The PDK used here is IHP SG13G2 with a modified .lib file: the timing, capacitance and power values were changed, while the .lef, .gds and wire RC files are unchanged. All results below are for the modified .lib, and differ from what the original PDK gives.

===== src/rtl/da_frame_sink_if.sv =====
// Result stream leaving da_frame_sink (valid/ready).
// m_tag exists only when DA_FRAME_SINK_TAG_EN is defined.
interface da_frame_sink_if #(
  parameter int DATA_W = 17
);
  logic [DATA_W-1:0] m_data;
  logic              m_valid;
  logic              m_ready;
`ifdef DA_FRAME_SINK_TAG_EN
  logic [7:0]        m_tag;
`endif

  modport master (
    output m_data,
    output m_valid,
`ifdef DA_FRAME_SINK_TAG_EN
    output m_tag,
`endif
    input  m_ready
  );

  modport slave (
    input  m_data,
    input  m_valid,
`ifdef DA_FRAME_SINK_TAG_EN
    input  m_tag,
`endif
    output m_ready
  );
endinterface


===== src/rtl/da_frame_sink.sv =====
// Frame-aligned capture of dafir results into a small stream FIFO.
// Optional per-word frame tag: define DA_FRAME_SINK_TAG_EN.
module da_frame_sink #(
  parameter int DATA_W      = 17,
  parameter int FRAME_LEN   = 8,
  parameter int CAP_PHASE   = 7,
  parameter int SKIP_FRAMES = 2,
  parameter int DEPTH       = 4
) (
  input  logic              clk_bit,
  input  logic              rst_n,
  input  logic              frame_sync,
  input  logic [DATA_W-1:0] opy,
  da_frame_sink_if.master   m,
  output logic              ovf,
  input  logic              ovf_clr,
  output logic              armed
);
  localparam int CW =
    (FRAME_LEN > 1) ? $clog2(FRAME_LEN) : 1;
  localparam int SW =
    (SKIP_FRAMES > 0) ? $clog2(SKIP_FRAMES + 1) : 1;
  localparam int AW = $clog2(DEPTH);
  localparam int NW = AW + 1;

  typedef enum logic [1:0] {
    IDLE,
    FILL,
    RUN
  } state_t;

  state_t            state;
  logic [CW-1:0]     bit_cnt;
  logic [SW-1:0]     skip_cnt;

  logic [DATA_W-1:0] mem [DEPTH];
  logic [AW-1:0]     wr_ptr;
  logic [AW-1:0]     rd_ptr;
  logic [NW-1:0]     count;
  logic [NW-1:0]     count_nxt;

  logic at_cap;
  logic cap;
  logic run_cap;
  logic full;
  logic pop;
  logic push_ok;
  logic ovf_set;

  assign at_cap  = bit_cnt == CW'(CAP_PHASE);
  assign cap     = (state != IDLE) && at_cap
                   && !frame_sync;
  assign run_cap = cap && (state == RUN);
  assign full    = count == NW'(DEPTH);
  assign pop     = m.m_valid && m.m_ready;
  // a pop frees the slot the same-cycle push needs
  assign push_ok = run_cap && (!full || pop);
  assign ovf_set = run_cap && full && !pop;

  always_ff @(posedge clk_bit or negedge rst_n) begin
    if (!rst_n) begin
      state    <= IDLE;
      bit_cnt  <= '0;
      skip_cnt <= SW'(SKIP_FRAMES);
      armed    <= 1'b0;
    end else if (frame_sync) begin
      state    <= (SKIP_FRAMES == 0) ? RUN : FILL;
      bit_cnt  <= CW'(1);
      skip_cnt <= SW'(SKIP_FRAMES);
      armed    <= 1'b1;
    end else if (state != IDLE) begin
      if (bit_cnt == CW'(FRAME_LEN - 1))
        bit_cnt <= '0;
      else
        bit_cnt <= bit_cnt + CW'(1);
      if (cap && state == FILL) begin
        skip_cnt <= skip_cnt - SW'(1);
        if (skip_cnt == SW'(1))
          state <= RUN;
      end
    end
  end

  always_comb begin
    count_nxt = count;
    if (push_ok && !pop)
      count_nxt = count + NW'(1);
    else if (!push_ok && pop)
      count_nxt = count - NW'(1);
  end

  always_ff @(posedge clk_bit or negedge rst_n) begin
    if (!rst_n) begin
      for (int i = 0; i < DEPTH; i++)
        mem[i] <= '0;
      wr_ptr    <= '0;
      rd_ptr    <= '0;
      count     <= '0;
      m.m_valid <= 1'b0;
      ovf       <= 1'b0;
    end else begin
      if (push_ok) begin
        mem[wr_ptr] <= opy;
        wr_ptr      <= wr_ptr + AW'(1);
      end
      if (pop)
        rd_ptr <= rd_ptr + AW'(1);
      count     <= count_nxt;
      m.m_valid <= count_nxt != '0;
      if (ovf_set)
        ovf <= 1'b1;
      else if (ovf_clr)
        ovf <= 1'b0;
    end
  end

  assign m.m_data = m.m_valid ? mem[rd_ptr] : '0;

`ifdef DA_FRAME_SINK_TAG_EN
  logic [7:0] tag_cnt;
  logic [7:0] tag_mem [DEPTH];

  // counts every RUN capture, so dropped words leave a gap
  always_ff @(posedge clk_bit or negedge rst_n) begin
    if (!rst_n) begin
      tag_cnt <= '0;
      for (int i = 0; i < DEPTH; i++)
        tag_mem[i] <= '0;
    end else begin
      if (frame_sync)
        tag_cnt <= '0;
      else if (run_cap)
        tag_cnt <= tag_cnt + 8'd1;
      if (push_ok)
        tag_mem[wr_ptr] <= tag_cnt;
    end
  end

  assign m.m_tag = m.m_valid ? tag_mem[rd_ptr] : '0;
`endif

endmodule


===== src/flat_wrapper.sv =====
// flat-port wrapper written by rule: the top's interface ports become plain ports
module da_frame_sink_flat 
#(
  parameter int DATA_W      = 17,
  parameter int FRAME_LEN   = 8,
  parameter int CAP_PHASE   = 7,
  parameter int SKIP_FRAMES = 2,
  parameter int DEPTH       = 4
)
  (clk_bit, rst_n, frame_sync, opy, ovf, ovf_clr, armed, m_m_data, m_m_valid, m_m_ready);
  da_frame_sink_if #(.DATA_W(DATA_W)) m_i ();
  input  logic clk_bit;
  input  logic rst_n;
  input  logic frame_sync;
  input  logic [DATA_W-1:0] opy;
  output logic ovf;
  input  logic ovf_clr;
  output logic armed;
  output wire logic [$bits(m_i.m_data)-1:0] m_m_data;
  output wire logic [$bits(m_i.m_valid)-1:0] m_m_valid;
  input wire logic [$bits(m_i.m_ready)-1:0] m_m_ready;
  assign m_m_data = m_i.m_data;
  assign m_m_valid = m_i.m_valid;
  assign m_i.m_ready = m_m_ready;
  da_frame_sink #(.DATA_W(DATA_W), .FRAME_LEN(FRAME_LEN), .CAP_PHASE(CAP_PHASE), .SKIP_FRAMES(SKIP_FRAMES), .DEPTH(DEPTH)) u_core (.clk_bit(clk_bit), .rst_n(rst_n), .frame_sync(frame_sync), .opy(opy), .m(m_i), .ovf(ovf), .ovf_clr(ovf_clr), .armed(armed));
endmodule

===== config.mk =====
export PLATFORM = ihp-sg13g2
export DESIGN_NAME = da_frame_sink_flat
export DESIGN_NICKNAME = d
export VERILOG_FILES = /design/src/rtl/da_frame_sink_if.sv /design/src/rtl/da_frame_sink.sv /design/src/flat_wrapper.sv
export SDC_FILE = /design/constraint.sdc
export NUM_CORES = 1
export LEC_CHECK = 0
export ABC_CLOCK_PERIOD_IN_PS = 1800
export BUFFER_PORTS_ARGS = -buffer_cell sg13g2_buf_2
export CAP_MARGIN = 20
export CORE_ASPECT_RATIO = 1.25
export CORE_MARGIN = 20
export CORE_UTILIZATION = 45
export CTS_BUF_LIST = sg13g2_buf_16
export CTS_CLUSTER_DIAMETER = 80
export CTS_CLUSTER_SIZE = 5
export DETAILED_ROUTE_END_ITERATION = 12
export GPL_TIMING_DRIVEN = 1
export LIB_FILES = /design/modified/sg13g2_stdcell_typ_1p20V_25C.lib
export PLACE_DENSITY = 0.68
export SLEW_MARGIN = 10
export SYNTH_ARGS = -nofsm -noshare
export SYNTH_HDL_FRONTEND = slang
export SYNTH_SLANG_ARGS = --single-unit

===== constraint.sdc =====
create_clock -name clk_bit -period 1.8 [get_ports clk_bit]
set_clock_uncertainty 0.1 [all_clocks]
set_input_delay 0.09 -clock clk_bit [delete_from_list [all_inputs] [get_ports clk_bit]]
set_output_delay 0.09 -clock clk_bit [all_outputs]
set_load 0.05 [all_outputs]

===== ihp-sg13g2_excerpts/config.mk =====
# Excerpt of ihp-sg13g2/config.mk
# A value set with ?= is a default, which the design's own settings replace.
export DONT_USE_CELLS += \
sg13g2_lgcp_1 \
sg13g2_sighold \
sg13g2_slgcp_1 \
sg13g2_dfrbp_2
export CORE_MARGIN ?= 17.5
export PLACE_DENSITY ?= 0.65
export MIN_ROUTING_LAYER    ?= Metal2
export MAX_ROUTING_LAYER    ?= Metal5

===== ihp-sg13g2_excerpts/tech.lef =====
# Excerpt of ihp-sg13g2/lef/sg13g2_tech.lef
LAYER Metal2
  TYPE ROUTING ;
  DIRECTION VERTICAL ;
  PITCH 0.48 ;
  WIDTH 0.20 ;
END Metal2
LAYER Metal3
  TYPE ROUTING ;
  DIRECTION HORIZONTAL ;
  PITCH 0.42 ;
  WIDTH 0.20 ;
END Metal3
LAYER Metal4
  TYPE ROUTING ;
  DIRECTION VERTICAL ;
  PITCH 0.48 ;
  WIDTH 0.20 ;
END Metal4
LAYER Metal5
  TYPE ROUTING ;
  DIRECTION HORIZONTAL ;
  PITCH 0.42 ;
  WIDTH 0.20 ;
END Metal5
# Excerpt of ihp-sg13g2/lef/sg13g2_stdcell.lef
SITE CoreSite
  CLASS CORE ;
  SIZE 0.48 BY 3.78 ;
END CoreSite

===== ihp-sg13g2_excerpts/setRC.tcl =====
# Excerpt of ihp-sg13g2/setRC.tcl
# Resistance in kohm and capacitance in pF, per um of wire. Final timing uses extracted values instead.
set_layer_rc -layer Metal2 -resistance 2.53519E-03 -capacitance 1.69121E-04
set_layer_rc -layer Metal3 -resistance 1.54329E-03 -capacitance 1.82832E-04
set_layer_rc -layer Metal4 -resistance 6.31424E-04 -capacitance 1.66454E-04
set_layer_rc -layer Metal5 -resistance 6.84051E-04 -capacitance 8.57431E-05
set_wire_rc -signal -resistance 2.07259E-03 -capacitance 1.73072E-04
set_wire_rc -clock -resistance 2.48603E-03 -capacitance 1.44812E-04

===== ihp-sg13g2_excerpts/modified/cells.lib =====
/* Modified .lib (not the original IHP SG13G2 values) */
/* Excerpt of the modified library that the flow read. Cells: for some kinds of gate, the type with
   the most instances after synthesis of run 1. Some cells of the worst setup path after layout of
   run 1 are included. Delay tables are given for some arcs of that path, cut to the rows and
   columns near its slews and loads. Of an arc's conditions, only those that set its delay on the
   path are kept. Further tables are examples, with their first few index points only. Other cells,
   attributes and tables are omitted. */
/* /design/modified/sg13g2_stdcell_typ_1p20V_25C.lib (modified) */
library (sg13g2_stdcell_typ_1p20V_25C) {
  delay_model : table_lookup;
  capacitive_load_unit (1,pf);
  leakage_power_unit : "1pW";
  time_unit : "1ns";
  voltage_unit : "1V";
  nom_voltage : 1.2;
  power_lut_template (POWER_7x7ds1) {
    variable_1 : input_transition_time;
    variable_2 : total_output_net_capacitance;
  }
  lu_table_template (TIMING_DELAY_7x7ds1) {
    variable_1 : input_net_transition;
    variable_2 : total_output_net_capacitance;
  }
  power_lut_template (passive_POWER_7x1ds1) {
    variable_1 : input_transition_time;
  }
  cell (sg13g2_a21o_1) {
    area : 12.7008;
    cell_leakage_power : 199.453;
    pin (X) {
      direction : "output";
      function : "((A1*A2)+B1)";
      timing () {
        related_pin : "A1";
        timing_sense : positive_unate;
        timing_type : combinational;
        cell_rise (TIMING_DELAY_7x7ds1) {
          index_1 ("0.0186, 0.0966");
          index_2 ("0.001, 0.0234");
          values ( \
            "0.110653, 0.2075", \
            "0.159801, 0.256819" \
          );
        }
      }
    }
    pin (A1) {
      direction : "input";
      capacitance : 0.00230994;
    }
    pin (A2) {
      direction : "input";
      capacitance : 0.00238624;
    }
    pin (B1) {
      direction : "input";
      capacitance : 0.00223689;
    }
  }
  cell (sg13g2_and2_1) {
    area : 9.072;
    cell_leakage_power : 297.238;
    pin (X) {
      direction : "output";
      function : "(A*B)";
      timing () {
        related_pin : "A";
        timing_sense : positive_unate;
        timing_type : combinational;
        cell_rise (TIMING_DELAY_7x7ds1) {
          index_1 ("0.0186, 0.0966");
          index_2 ("0.001, 0.0234, 0.039");
          values ( \
            "0.0649715, 0.13238, 0.175209", \
            "0.0965175, 0.16488, 0.207635" \
          );
        }
      }
      internal_power () {
        related_pin : "B";
        rise_power (POWER_7x7ds1) {
          index_1 ("0.0186, 0.0966, 0.174");
          index_2 ("0.001, 0.0234, 0.039");
          values ( \
            "0.00707219, 0.00743644, 0.00743857", \
            "0.00684907, 0.00717514, 0.00726232", \
            "0.00680842, 0.00708023, 0.00711169" \
          );
        }
      }
    }
    pin (A) {
      direction : "input";
      capacitance : 0.00289852;
    }
    pin (B) {
      direction : "input";
      capacitance : 0.00289118;
    }
  }
  cell (sg13g2_buf_1) {
    area : 7.2576;
    pin (X) {
      direction : "output";
      function : "A";
      timing () {
        related_pin : "A";
        timing_sense : positive_unate;
        timing_type : combinational;
        cell_rise (TIMING_DELAY_7x7ds1) {
          index_1 ("0.0966, 0.174");
          index_2 ("0.001, 0.0234");
          values ( \
            "0.0796553, 0.143259", \
            "0.0996365, 0.163948" \
          );
        }
      }
    }
    pin (A) {
      direction : "input";
      capacitance : 0.0026029;
    }
  }
  cell (sg13g2_buf_4) {
    area : 14.5152;
    cell_leakage_power : 597.117;
    pin (X) {
      direction : "output";
      function : "A";
    }
    pin (A) {
      direction : "input";
      capacitance : 0.00425747;
    }
  }
  cell (sg13g2_dfrbpq_1) {
    area : 48.9888;
    cell_leakage_power : 969.98;
    pin (Q) {
      direction : "output";
      function : "IQ";
      timing () {
        related_pin : "CLK";
        timing_sense : non_unate;
        timing_type : rising_edge;
        cell_rise (TIMING_DELAY_7x7ds1) {
          index_1 ("0.0186, 0.0966");
          index_2 ("0.001, 0.0234");
          values ( \
            "0.187574, 0.265867", \
            "0.23266, 0.311642" \
          );
        }
      }
    }
    pin (CLK) {
      direction : "input";
      capacitance : 0.00213265;
      internal_power () {
        rise_power (passive_POWER_7x1ds1) {
          index_1 ("0.0186, 0.0966");
          values ( \
            "0.00629668, 0.00607648" \
          );
        }
      }
    }
    pin (D) {
      direction : "input";
      capacitance : 0.00109311;
    }
    pin (RESET_B) {
      direction : "input";
      capacitance : 0.00391673;
    }
    ff (IQ,IQN) {
      clear : "RESET_B'";
      clocked_on : "CLK";
      next_state : "D";
    }
  }
  cell (sg13g2_inv_1) {
    area : 5.4432;
    cell_leakage_power : 139.867;
    pin (Y) {
      direction : "output";
      function : "!(A)";
      timing () {
        related_pin : "A";
        timing_sense : negative_unate;
        timing_type : combinational;
        cell_rise (TIMING_DELAY_7x7ds1) {
          index_1 ("0.0186, 0.0966, 0.174");
          index_2 ("0.001, 0.0234, 0.039");
          values ( \
            "0.0271454, 0.112064, 0.169141", \
            "0.0525801, 0.16814, 0.227491", \
            "0.0652863, 0.21256, 0.278833" \
          );
        }
      }
    }
    pin (A) {
      direction : "input";
      capacitance : 0.0029248;
    }
  }
  cell (sg13g2_mux2_1) {
    area : 18.144;
    cell_leakage_power : 342.411;
    pin (X) {
      direction : "output";
      function : "(!S*A0)+(S*A1)";
      internal_power () {
        related_pin : "S";
        rise_power (POWER_7x7ds1) {
          index_1 ("0.0186, 0.0966");
          index_2 ("0.001, 0.0234");
          values ( \
            "0.00553683, 0.005769", \
            "0.00548111, 0.00570151" \
          );
        }
      }
    }
    pin (A0) {
      direction : "input";
      capacitance : 0.00236347;
    }
    pin (A1) {
      direction : "input";
      capacitance : 0.00245192;
    }
    pin (S) {
      direction : "input";
      capacitance : 0.00429276;
    }
  }
  cell (sg13g2_mux2_2) {
    area : 19.9584;
    pin (X) {
      direction : "output";
      function : "(!S*A0)+(S*A1)";
      timing () {
        related_pin : "S";
        timing_sense : positive_unate;
        timing_type : combinational;
        when : "(!A0 * A1)";
        cell_fall (TIMING_DELAY_7x7ds1) {
          index_1 ("0.174, 0.3294");
          index_2 ("0.001, 0.0468, 0.078");
          values ( \
            "0.181282, 0.259472, 0.296819", \
            "0.219187, 0.300651, 0.338507" \
          );
        }
      }
    }
    pin (A0) {
      direction : "input";
      capacitance : 0.00235627;
    }
    pin (A1) {
      direction : "input";
      capacitance : 0.00244398;
    }
    pin (S) {
      direction : "input";
      capacitance : 0.00428585;
    }
  }
  cell (sg13g2_nand3_1) {
    area : 9.072;
    cell_leakage_power : 95.9033;
    pin (Y) {
      direction : "output";
      function : "!(A*B*C)";
    }
    pin (A) {
      direction : "input";
      capacitance : 0.0024766;
    }
    pin (B) {
      direction : "input";
      capacitance : 0.00258816;
    }
    pin (C) {
      direction : "input";
      capacitance : 0.00256209;
    }
  }
  cell (sg13g2_nand4_1) {
    area : 10.8864;
    pin (Y) {
      direction : "output";
      function : "!(A*B*C*D)";
      timing () {
        related_pin : "C";
        timing_sense : negative_unate;
        timing_type : combinational;
        cell_fall (TIMING_DELAY_7x7ds1) {
          index_1 ("0.0186, 0.0966, 0.174");
          index_2 ("0.001, 0.0234, 0.039");
          values ( \
            "0.124328, 0.403669, 0.596005", \
            "0.164599, 0.45075, 0.643741", \
            "0.192738, 0.491677, 0.685757" \
          );
        }
      }
    }
    pin (A) {
      direction : "input";
      capacitance : 0.00246909;
    }
    pin (B) {
      direction : "input";
      capacitance : 0.00258889;
    }
    pin (C) {
      direction : "input";
      capacitance : 0.002605;
    }
    pin (D) {
      direction : "input";
      capacitance : 0.00257943;
    }
  }
  cell (sg13g2_nor2_1) {
    area : 7.2576;
    cell_leakage_power : 91.2159;
    pin (Y) {
      direction : "output";
      function : "!(A+B)";
    }
    pin (A) {
      direction : "input";
      capacitance : 0.00231092;
    }
    pin (B) {
      direction : "input";
      capacitance : 0.00221849;
    }
  }
  cell (sg13g2_nor4_2) {
    area : 21.7728;
    pin (Y) {
      direction : "output";
      function : "!(A+B+C+D)";
      timing () {
        related_pin : "D";
        timing_sense : negative_unate;
        timing_type : combinational;
        cell_rise (TIMING_DELAY_7x7ds1) {
          index_1 ("0.0186, 0.0966, 0.174");
          index_2 ("0.001, 0.0468");
          values ( \
            "0.0921535, 0.503073", \
            "0.128075, 0.540986", \
            "0.154527, 0.581397" \
          );
        }
      }
    }
    pin (A) {
      direction : "input";
      capacitance : 0.00437675;
    }
    pin (B) {
      direction : "input";
      capacitance : 0.00434504;
    }
    pin (C) {
      direction : "input";
      capacitance : 0.00431077;
    }
    pin (D) {
      direction : "input";
      capacitance : 0.00420582;
    }
  }
  cell (sg13g2_o21ai_1) {
    area : 9.072;
    cell_leakage_power : 193.759;
    pin (Y) {
      direction : "output";
      function : "!((A1+A2)*B1)";
      timing () {
        related_pin : "A1";
        timing_sense : negative_unate;
        timing_type : combinational;
        cell_rise (TIMING_DELAY_7x7ds1) {
          index_1 ("0.0186, 0.0966, 0.174");
          index_2 ("0.001, 0.0234, 0.039");
          values ( \
            "0.0775361, 0.259407, 0.383941", \
            "0.110604, 0.296997, 0.42186", \
            "0.132105, 0.329167, 0.454487" \
          );
        }
      }
    }
    pin (A1) {
      direction : "input";
      capacitance : 0.00350641;
    }
    pin (A2) {
      direction : "input";
      capacitance : 0.00347422;
    }
    pin (B1) {
      direction : "input";
      capacitance : 0.00333802;
    }
  }
  cell (sg13g2_or4_2) {
    area : 16.3296;
    cell_leakage_power : 346.973;
    pin (X) {
      direction : "output";
      function : "(A+B+C+D)";
      timing () {
        related_pin : "A";
        timing_sense : positive_unate;
        timing_type : combinational;
        cell_rise (TIMING_DELAY_7x7ds1) {
          index_1 ("0.0186, 0.0966");
          index_2 ("0.001, 0.0468, 0.078");
          values ( \
            "0.0831549, 0.164071, 0.211532", \
            "0.131716, 0.212899, 0.26032" \
          );
        }
      }
    }
    pin (A) {
      direction : "input";
      capacitance : 0.00287607;
    }
    pin (B) {
      direction : "input";
      capacitance : 0.00279455;
    }
    pin (C) {
      direction : "input";
      capacitance : 0.00275912;
    }
    pin (D) {
      direction : "input";
      capacitance : 0.00266343;
    }
  }
  cell (sg13g2_xnor2_1) {
    area : 14.5152;
    cell_leakage_power : 377.848;
    pin (Y) {
      direction : "output";
      function : "!(A^B)";
      timing () {
        related_pin : "A";
        timing_sense : non_unate;
        timing_type : combinational;
        cell_rise (TIMING_DELAY_7x7ds1) {
          index_1 ("0.0186, 0.0966, 0.174");
          index_2 ("0.001, 0.0234, 0.039");
          values ( \
            "0.055484, 0.190143, 0.281874", \
            "0.0835766, 0.222955, 0.315057", \
            "0.101028, 0.251294, 0.344192" \
          );
        }
      }
    }
    pin (A) {
      direction : "input";
      capacitance : 0.00635262;
    }
    pin (B) {
      direction : "input";
      capacitance : 0.00574979;
    }
  }
}

# results with the modified .lib
The excerpt's cells in the synthesized netlist of run 1
- cells by type (library cell ; count ; area (um^2)):
    dfrbpq_1 ; 85 ; 4164.0
    mux2_1 ; 63 ; 1143.1
    and2_1 ; 19 ; 172.4
    xnor2_1 ; 10 ; 145.2
    mux2_2 ; 9 ; 179.6
    nor2_1 ; 9 ; 65.3
    nand3_1 ; 6 ; 54.4
    buf_4 ; 5 ; 72.6
    buf_1 ; 5 ; 36.3
    inv_1 ; 5 ; 27.2
    nand4_1 ; 4 ; 43.5
    o21ai_1 ; 3 ; 27.2
    a21o_1 ; 2 ; 25.4
    nor4_2 ; 1 ; 21.8
    or4_2 ; 1 ; 16.3
    types not in the excerpt (12) ; 40 ; 981.6
    total ; 267 ; 7176.0

Cell delays on the worst setup path of the routed design of run 1
Extracted parasitics: loads include the wires, and delays are computed at the effective capacitance, not at the whole load.
- path kind: flip-flop to flip-flop
- launch clock arrival: 0.2123 ns
- arc by arc (library cell ; pins ; transitions ; input wire delay (ns) ; input transition (ns) ; output load (pF) ; cell delay (ns)):
    dfrbpq_1 ; CLK->Q ; rise->rise ; 0.0000 ; 0.0226 ; 0.0158 ; 0.2416
    nand3_1 ; B->Y ; rise->fall ; 0.0001 ; 0.0868 ; 0.0082 ; 0.1918
    nor4_2 ; D->Y ; fall->rise ; 0.0001 ; 0.1526 ; 0.0037 ; 0.1718
    buf_1 ; A->X ; rise->rise ; 0.0000 ; 0.1611 ; 0.0201 ; 0.1510
    nand4_1 ; C->Y ; rise->fall ; 0.0004 ; 0.0874 ; 0.0068 ; 0.2340
    buf_1 ; A->X ; fall->fall ; 0.0001 ; 0.1876 ; 0.0586 ; 0.2343
    mux2_2 ; S->X ; fall->fall ; 0.0015 ; 0.1787 ; 0.0036 ; 0.1870
- arrival time: 1.6260 ns
- required time: 1.7723 ns
- slack: 0.1463 ns

# results with the modified .lib
==> results of run 1 <==
-- metrics by stage --
stage / hold WS (ns) / area [sq um] / power [mW] / instances / util
finish: 0.0647 / 8760 / 3.97 / 384 / 0.573
detailed placement: 0.208 / 7630 / 2.23 / 337 / 0.499
CTS: 0.00417 / 8730 / 4.00 / 382 / 0.571
floorplan: 0.0561 / 7180 / 2.06 / 267 / -
global placement: 0.207 / 7630 / 2.22 / 337 / 0.499
global route: 0.0764 / 8760 / 4.13 / 384 / 0.573
-- Yosys cell counts --
| cell | n |
|---|---|
| dfrbpq_1 | 85 |
| mux2_1 | 63 |
| and2_1 | 19 |
| mux4_1 | 17 |
| xnor2_1 | 10 |
| mux2_2 | 9 |
| nor2_1 | 9 |
| nand3_1 | 6 |
| buf_1 | 5 |
| buf_4 | 5 |
| inv_1 | 5 |
| nand4_1 | 4 |
| nor3_1 | 4 |
| buf_16 | 3 |
| buf_2 | 3 |
| nand2_1 | 3 |
| o21ai_1 | 3 |
| a21o_1 | 2 |
| a21oi_1 | 2 |
| nand2b_1 | 2 |
| xor2_1 | 2 |
| a221oi_1 | 1 |
| nand2_2 | 1 |
| nor4_2 | 1 |
| or2_1 | 1 |
| or3_1 | 1 |
| or4_2 | 1 |
-- metal layers --
metal / GRT usage / routed length [microns]
Metal4: 0 / 65
Metal2: 0.153 / 6510
Metal5: 0 / 0
Metal3: 0.0918 / 4910
-- sequential cells by signal, indices dropped and copies added (netlist names) --
signal	count
u_core.wr_ptr	2
u_core.armed	1
u_core.bit_cnt	3
u_core.ovf	1
u_core.rd_ptr	2
u_core.m.m_valid	1
u_core.state	2
u_core.mem	68
u_core.count	3
u_core.skip_cnt	2
-- logic make-up after synthesis --
family	count (synthesis)
flip-flops	85
multiplexers	89
buffers and inverters	21
AO/OA/AOI/OAI	8
AND/OR/NAND/NOR	52
XOR/XNOR	12
-- final timing paths --
path                                        to  slack [ns]  cells after the start
worst min-delay path                u_core.ovf        0.06                      3
worst min register to register   u_core.mem[6]        0.25                      1
min in group asynchronous       u_core.mem[17]        0.36                      2
worst max register to register  u_core.mem[19]        0.15                      6
max in group asynchronous       u_core.mem[12]        0.71                      5
worst max-delay path            u_core.mem[19]        0.15                      6
-- worst max-delay path, cell delays in order, from the launching register on --
cell and delay (ns):
dfrbpq_1 0.24, nand3_1 0.19, nor4_2 0.17, buf_1 0.15
nand4_1 0.23, buf_1 0.23, mux2_2 0.19
-- what timing repair did --
action	in CTS	in global routing
hold endpoints to repair	61	1
setup buffers	0	1
hold buffers	17	1
setup endpoints to repair	0	6
-- where the power goes --
part | internal [mW] | switching (mW)
clock network | 1.14 | 0.598
registers | 1.52 | 0.0674
logic | 0.356 | 0.291
-- final cells by class --
class                      count  area [sq um]
clock buffer                  17           771
fill                         744          6530
clock inverter                11          59.9
inverter                       5          27.2
multi-input combinational    161          2710
timing repair buffer         105          1020
sequential                    85          4160
==> summary.md, run 1 <==
| Metric | Value |
|---|---|
| Final hold vios | 0 |
| Crit Path Category | reg -> reg |
| Slew @ Worst Pin | 0.287 ns |
| Synth Cell Area | 7180 sq um |
| GPL Wtd Cong | 0.484 |
| CP Capture Type | flop |
| Pwr Density | 454 nW/um^2 |
| Vias in the first global route | 2674 |
| Period minus WS final | 1.65 ns |
| Max-slew headroom | 0.885 |
| Max Freq | 0.605 GHz |
| Grt total ovfl | 0 |
| Final setup TNS | 0 ns |
| Main combinational cell family by area after synthesis | multiplexers |
| Area share of and/or/nand/nor cells after synthesis | 0.0673 |
| Fraction of layout instances using a drive strength above 1 | 0.201 |
| Crit path from | u_core.bit_cnt[1] |
| Area growth, synth to finish | 22.0% |
| # setup viols final | 0 |
| Drt pass-1 iters | 4 |
| Die area | 27700 sq um |
| RSZ-0062 raised after global routing | false |
| Multiplexer area fraction after synthesis | 0.275 |
| Antenna violations before repair | 0 |
| Cells resized by post-CTS repair | 0 |
| Startpoint types | flop |
| Via count | 2390 |
| CTS root buf | buf_16 |
| XOR/XNOR share of the synthesized area | 0.0243 |
| Worst-path clk slew | 0.02 ns |
| First-pass GRT wire length | 18100 microns |
| Htree depth | 4 |
| Setup Slack @ Placement | 0.134 ns |
| Post-DRT Antenna Nets | 0 |
| Top-area cell type share of the netlist area | 0.580 |
| Crit Reg-Reg Startpoint | u_core.bit_cnt[1] |
| Overall Global Routing Usage | 0.0594 |
| Initial Utilization | 0.469 |
| Port bufs | 41 |
| Compound-Gate Fraction of Synth Area | 0.0119 |
| Cell variety after synth | 27 |
| Setup ws final | 0.146 ns |
| Top cell type by total area after synthesis | dfrbpq_1 |
| Layout net count | 397 |
| Yosys reg bits | 85 |
| Final wirelength | 11500 microns |
| Synth Instances | 267 |
| P_leak | 828 nW |
| Pins over their fanout limit | 1 |
| DIE WIDTH | 153 microns |
| CP required | 1.77 ns |
| WP data arrival | 1.63 ns |
| CTS tree | done |
| Worst Hold Launch | ovf_clr |
| Commonest non-fill, non-tap cell in the layout | dfrbpq_1 |
| Crit-path max FO | 7 |
| Max IR drop VDD | 4.82 mV |
| Core footprint | 15300 sq um |
| Clock Sinks | 85 |
| Syn_nets | 289 |
| Max Slew Vio Count | 0 |
| Wirelength per Cell | 29.9 microns |
| Rows | 36 |
| Top post-synthesis cells by area | dfrbpq_1, mux2_1, mux4_1 |
| Die Span Y | 181 microns |
| Status | finished, violations left |
| Fin crit share | 0.919 |
| Ant diodes | 0 |
| Tap cells | 0 |
| Hold Path Class | in -> reg |
| Via-to-Cell Ratio | 6.22 |
| DRT iter0 DRCs | 116 |
| DRC | 0 |
| Synth Area per Inst | 26.9 sq um |
| Hpwl dp | 8440 microns |
| Synth Warn # | 1 |
| Number of I/O pins | 42 |
| Num CTS Buffers | 17 |
| Clock Tree Buf Depth | 2 |
| Clk Latency, worst-skew pair | 0.21 ns |
| Failing checks | max-fanout violations |
| Max Cap Viol | 0 |
| Sequential share of the synthesized area | 0.580 |
| Commonest non-fill, non-tap cells in the layout | dfrbpq_1, mux2_1, buf_2 |
| Largest net degree at the start of global routing | 17 |
Note: power is estimated with default switching activity, not from simulation.
==> run 2, diff against run 1 <==
==> constraint.sdc (replaced) <==
create_clock -name clk_bit -period 1.8 [get_ports clk_bit]
set_clock_uncertainty 0.1 [all_clocks]
set_input_delay 0.09 -clock clk_bit [delete_from_list [all_inputs] [get_ports clk_bit]]
set_output_delay 0.09 -clock clk_bit [all_outputs]
set_load 0.1 [all_outputs]
# results with the modified .lib
==> run 2 against run 1 <==
  * The run still ends with max-fanout violations unresolved
  * Sequential share of layout area barely moved
  * Via count rose by 2.1%
  * Die area did not move
  * Flip-flop and latch count did not move
  * Design area rose by 0.10%
  * Utilization rose by 0.059 points
  * Power rose by 0.50%
  * Register-to-register slack got worse by 0.03 ns
  * Highest routed layer unchanged
==> summary.md, run 2 (same netlist as run 1, synthesis figures left out) <==
| Metric | Value |
|---|---|
| Switching share of power | 0.244 |
| Die Span Y | 181 microns |
| Max-slew headroom | 0.872 |
| Setup ws final | 0.121 ns |
| CP Capture Type | flop |
| Startpoint types | flop |
| Htree depth | 4 |
| Sequential share of power | 0.394 |
| Most frequent CP cell | buf_2 |
| Largest stage delay on the critical path | 0.25 ns |
| Commonest non-fill, non-tap cell in the layout | dfrbpq_1 |
| Status | finished, violations left |
| Int Power | 3.02 mW |
| Crit Path Category | reg -> reg |
| Multi-input gate area in the final layout | 2710 sq um |
| Port bufs | 41 |
| P_leak | 824 nW |
| DIE WIDTH | 153 microns |
| Hold WS | 0.0425 ns |
| Period minus WS final | 1.68 ns |
| Crit-path max FO | 8 |
| CTS root buf | buf_16 |
| Die area | 27700 sq um |
| Pins over their fanout limit | 1 |
| Fin crit share | 0.933 |
| Largest registers | u_core.mem: 68 flops, u_core.bit_cnt: 3 flops, u_core.count: 3 flops |
| CP required | 1.77 ns |
| Failing checks | max-fanout violations |
| Num CTS Buffers | 17 |
| Max Slew Vio Count | 0 |
| Clk Latency, worst-skew pair | 0.21 ns |
| Clock Sinks | 85 |
| Worst-path clk slew | 0.02 ns |
| Number of I/O pins | 42 |
| Fillcell total | 752 |
| CTS tree | done |
| Largest net degree at the start of global routing | 17 |
| Vias in the first global route | 2766 |
| Slew @ Worst Pin | 0.321 ns |
| Initial Utilization | 0.469 |
| Max Freq | 0.595 GHz |
| Grt total ovfl | 0 |
| DRT iter0 DRCs | 138 |
| Max Cap Viol | 0 |
| Via count | 2439 |
| Setup Slack @ Placement | -0.0629 ns |
| Largest register FFs | 68 |
| Clock Tree Buf Depth | 2 |
| Area growth, synth to finish | 22.2% |
| Crit-path cells | nand3_1 > nor4_2 > buf_2 > nand4_1 > buf_1 > buf_2 > mux2_1 |
| Max IR drop VDD | 8.33 mV |
| Fin cells | 381 |
| Core footprint | 15300 sq um |
| Hold Path Class | in -> reg |
| Post-DP Area | 7620 sq um |
| Fraction of layout instances using a drive strength above 1 | 0.213 |
| Post-DRT Antenna Nets | 0 |
| Antenna violations before repair | 0 |
| Overall Global Routing Usage | 0.0596 |
| DRC | 0 |
| Total power | 3.99 mW |
| Register area | 4170 sq um |
| Hpwl dp | 8480 microns |
| Largest Register | u_core.mem |
| RSZ-0062 raised after global routing | false |
| Commonest non-fill, non-tap cells in the layout | dfrbpq_1, mux2_1, buf_2 |
| Clock power share | 0.434 |
| First-pass GRT wire length | 18400 microns |
| Pwr Density | 455 nW/um^2 |
| Slowest CP cell | nor4_2 |
| Wirelength per Cell | 30.5 microns |
| Placed Cells | 331 |
| Cells resized by post-CTS repair | 0 |
| Drt pass-1 iters | 4 |
| Final Instance Area | 8770 sq um |
| Worst R2R Setup Slack | 0.12 ns |
| Final setup TNS | 0 ns |
| Tap cells | 0 |
| Core Util, Final | 0.574 |
| # setup viols final | 0 |
| Rows | 36 |
| WP data arrival | 1.65 ns |
| Final wirelength | 11600 microns |
| GPL Wtd Cong | 0.489 |
| Final hold vios | 0 |
| Comb power frac | 0.172 |
| Layout net count | 394 |
| Ant diodes | 0 |
| Via-to-Cell Ratio | 6.40 |
| Net Sw Power | 0.974 mW |
==> run 2: changes by cell type in the layout (fill, tap and decap cells not counted), moves of 2 or more <==
| cell | change |
|---|---|
| buf_4 | -2 |
| buf_1 | -5 |
| buf_2 | +2 |
| buf_8 | +3 |
==> run 2: area by class of cell <==
type                            count  area share
Clock inverter                     11     0.00683
Multi-Input combinational cell    161       0.309
Sequential cell                    85       0.475
Inverter                            5     0.00310
Timing Repair Buffer              102       0.118
Clock buffer                       17      0.0880
==> run 2: worst max-delay path, delay by kind of cell (launching register included) <==
family        cells  cell delay [ns]
buf+inv           3             0.40
flops             1             0.24
simple gates      3             0.64
mux               1             0.16
==> run 2: path summary, 6_finish.rpt <==
| kind | to | cells past startpoint | start |
|---|---|---|---|
| max | u_core.mem[30] | 7 | u_core.bit_cnt[1] |
| min | u_core.ovf | 3 | ovf_clr |
| max reg2reg | u_core.mem[30] | 7 | u_core.bit_cnt[1] |
| min reg2reg | u_core.mem[2] | 1 | u_core.mem[2] |
| max in group asynchronous | u_core.mem[8] | 4 | rst_n |
| min in group asynchronous | u_core.mem[50] | 1 | rst_n |
==> run 2: power by group through the flow <==
stage	clock (mW)	sequential, mW	combinational, mW
3_3_place_gp	0	1.58	0.672
6_report	1.73	1.57	0.685
3_5_place_dp	0	1.59	0.675
4_1_cts	1.76	1.58	0.697
2_1_floorplan	0	1.60	0.485
5_1_grt	1.83	1.58	0.737
==> run 2: timing repair <==
action	in CTS	in global routing
hold buffers	17	0
setup endpoints to repair	32	61
pin swaps	3	1
setup buffers	4	1
endpoints found under the hold margin	63	0
==> run 2: layer usage <==
layer / vias to the layer above / routed length (microns) / GRT usage
Metal3: 16 / 5100 / 0.0923
Metal1: 1271 / - / -
Metal4: 0 / 102 / 0
Metal2: 1152 / 6430 / 0.153
Metal5: - / 0 / 0
==> run 3, diff against run 2 <==
--- a/config.mk
+++ b/config.mk
@@ -9,7 +9,7 @@
 export BUFFER_PORTS_ARGS = -buffer_cell sg13g2_buf_2
 export CAP_MARGIN = 20
 export CORE_ASPECT_RATIO = 1.25
-export CORE_MARGIN = 20
+export CORE_MARGIN = 18
 export CORE_UTILIZATION = 45
 export CTS_BUF_LIST = sg13g2_buf_16
 export CTS_CLUSTER_DIAMETER = 80
# results with the modified .lib
==> run 3 against run 2 <==
  * The run still ends with max-fanout violations unresolved
  * Register-to-register slack worse by 0.02 ns
  * Routed wire length is 2.0% lower
  * Die area is 4.8% lower
  * Setup slack worse by 0.018 ns
  * Fmax is 1.1% lower
  * Cell count is 1.3% higher
  * Design area is 0.19% higher
  * Sequential power is 3% higher
  * First-iteration DRC count is 33% lower
  * Critical endpoint is now u_core.mem[1]
  * Highest routed layer unchanged
==> summary.md, run 3 (same netlist as run 1, synthesis figures left out) <==
| Metric | Value |
|---|---|
| Status | finished, violations left |
| Failing checks | max-fanout violations |
| Rows | 37 |
| First-pass GRT wire length | 17700 microns |
| DIE WIDTH | 149 microns |
| Final wirelength | 11400 microns |
| # setup viols final | 0 |
| Clock Tree Buf Depth | 2 |
| Largest stage delay on the critical path | 0.24 ns |
| Ant diodes | 0 |
| DRT iter0 DRCs | 92 |
| Via-to-Cell Ratio | 6.20 |
| CTS root buf | buf_16 |
| Crit-path cells | nand3_1 > nor4_2 > buf_1 > nand4_1 > buf_2 > buf_1 > mux2_1 |
| Via count | 2395 |
| Startpoint types | flop |
| Worst-path clk slew | 0.02 ns |
| GPL Wtd Cong | 0.477 |
| Hold Path Class | in -> reg |
| Overall Global Routing Usage | 0.0614 |
| Core footprint | 15700 sq um |
| Max IR drop VDD | 7.16 mV |
| Die Span Y | 177 microns |
| Post-DRT Antenna Nets | 0 |
| Slowest CP cell | dfrbpq_1 |
| Initial Utilization | 0.457 |
| Die area | 26400 sq um |
| Metal3 GRT Util | 0.0957 |
| Pwr Density | 458 nW/um^2 |
| Crit-path max FO | 5 |
| Fraction of layout instances using a drive strength above 1 | 0.205 |
| Commonest non-fill, non-tap cell in the layout | dfrbpq_1 |
| Crit path max-delay family | simple AND/OR/NAND/NOR gates |
| Largest registers | u_core.mem: 68 flops, u_core.bit_cnt: 3 flops, u_core.count: 3 flops |
| Clk Latency, worst-skew pair | 0.21 ns |
| Final Instance Area | 8780 sq um |
| Largest net degree at the start of global routing | 17 |
| CTS tree | done |
| DRC | 0 |
| Antenna violations before repair | 0 |
| Crit Path Category | reg -> reg |
| Clock Sinks | 85 |
| Largest register FFs | 68 |
| Max-slew headroom | 0.856 |
| WP data arrival | 1.66 ns |
| Setup Slack @ Placement | 0.0410 ns |
| Grt total ovfl | 0 |
| Final hold vios | 0 |
| Post-DP Area | 7620 sq um |
| Setup ws final | 0.102 ns |
| Htree depth | 4 |
| Num CTS Buffers | 17 |
| Commonest non-fill, non-tap cells in the layout | dfrbpq_1, mux2_1, buf_2 |
| Largest Register | u_core.mem |
| Cells resized by post-CTS repair | 0 |
| Slew @ Worst Pin | 0.361 ns |
| Layout net count | 395 |
| Buf+Inv Stages, Crit Path | 3 |
| Pins over their fanout limit | 1 |
| Final setup TNS | 0 ns |
| Most frequent CP cell | buf_1 |
| Port bufs | 41 |
| Max Freq | 0.589 GHz |
| Wirelength per Cell | 29.5 microns |
| Drt pass-1 iters | 4 |
| Number of I/O pins | 42 |
| Period minus WS final | 1.70 ns |
| GR Metal2 Demand/Resource | 0.155 |
| Metal4 Track Usage GR | 0.00122 |
| Tap cells | 0 |
| Vias in the first global route | 2651 |
| P_leak | 869 nW |
| Hpwl dp | 8290 microns |
| Gr busiest metal | Metal2 |
| Area growth, synth to finish | 22.4% |
| Max Cap Viol | 0 |
| CP required | 1.77 ns |
| Max Slew Vio Count | 0 |
| Total power | 4.02 mW |
| Fin crit share | 0.943 |
| CP Capture Type | flop |
-- run 3: final cells by class --
class                           instances  area, sq um
Fill cell                             784         6930
Sequential cell                        85         4170
Multi-Input combinational cell        161         2710
Timing Repair Buffer                  103         1030
Clock buffer                           17          771
Clock inverter                         15         81.6
Inverter                                5         27.2
-- run 3: power breakdown --
group	total [mW]	switching [mW]	internal, mW
sequential	1.61	0.0904	1.52
clock	1.74	0.592	1.15
combinational	0.669	0.297	0.372
total	4.02	0.979	3.04
-- run 3: metrics by stage --
step	utilization	hold slack, ns	instances
5_1_grt	0.559	0.0345	386
2_1_floorplan	-	0.0561	267
4_1_cts	0.557	0.0257	382
6_report	0.559	0.0330	386
3_3_place_gp	0.485	0.206	333
3_5_place_dp	0.485	0.205	333
-- run 3: path summary, 6_finish.rpt --
kind	from	end	slack, ns	cells past startpoint
worst max-delay path	u_core.bit_cnt[1]	u_core.mem[1]	0.10	7
worst min-delay path	ovf_clr	u_core.ovf	0.03	3
worst max register to register	u_core.bit_cnt[1]	u_core.mem[1]	0.10	7
worst min register to register	u_core.mem[31]	u_core.mem[31]	0.25	1
max in group asynchronous	rst_n	u_core.mem[24]	1.01	4
min in group asynchronous	rst_n	u_core.armed	0.04	1
-- run 3: what timing repair did --
action                     4_1_cts  5_1_grt
hold endpoints to repair        60        0
setup buffers                    0        4
hold buffers                    17        0
setup endpoints to repair        0       58
-- run 3: worst reg2reg max path, delay by kind of cell (launching register included) --
| family | cells | stage delay, ns |
|---|---|---|
| flops | 1 | 0.24 |
| simple gates | 3 | 0.59 |
| mux | 1 | 0.17 |
| buf+inv | 3 | 0.44 |
-- run 3: metal layers --
metal	part of all wire	wire length [microns]	vias to the layer above
Metal5	0	0	-
Metal4	0.0072	82	0
Metal3	0.44	4980	19
Metal2	0.56	6340	1099
Metal1	-	-	1277
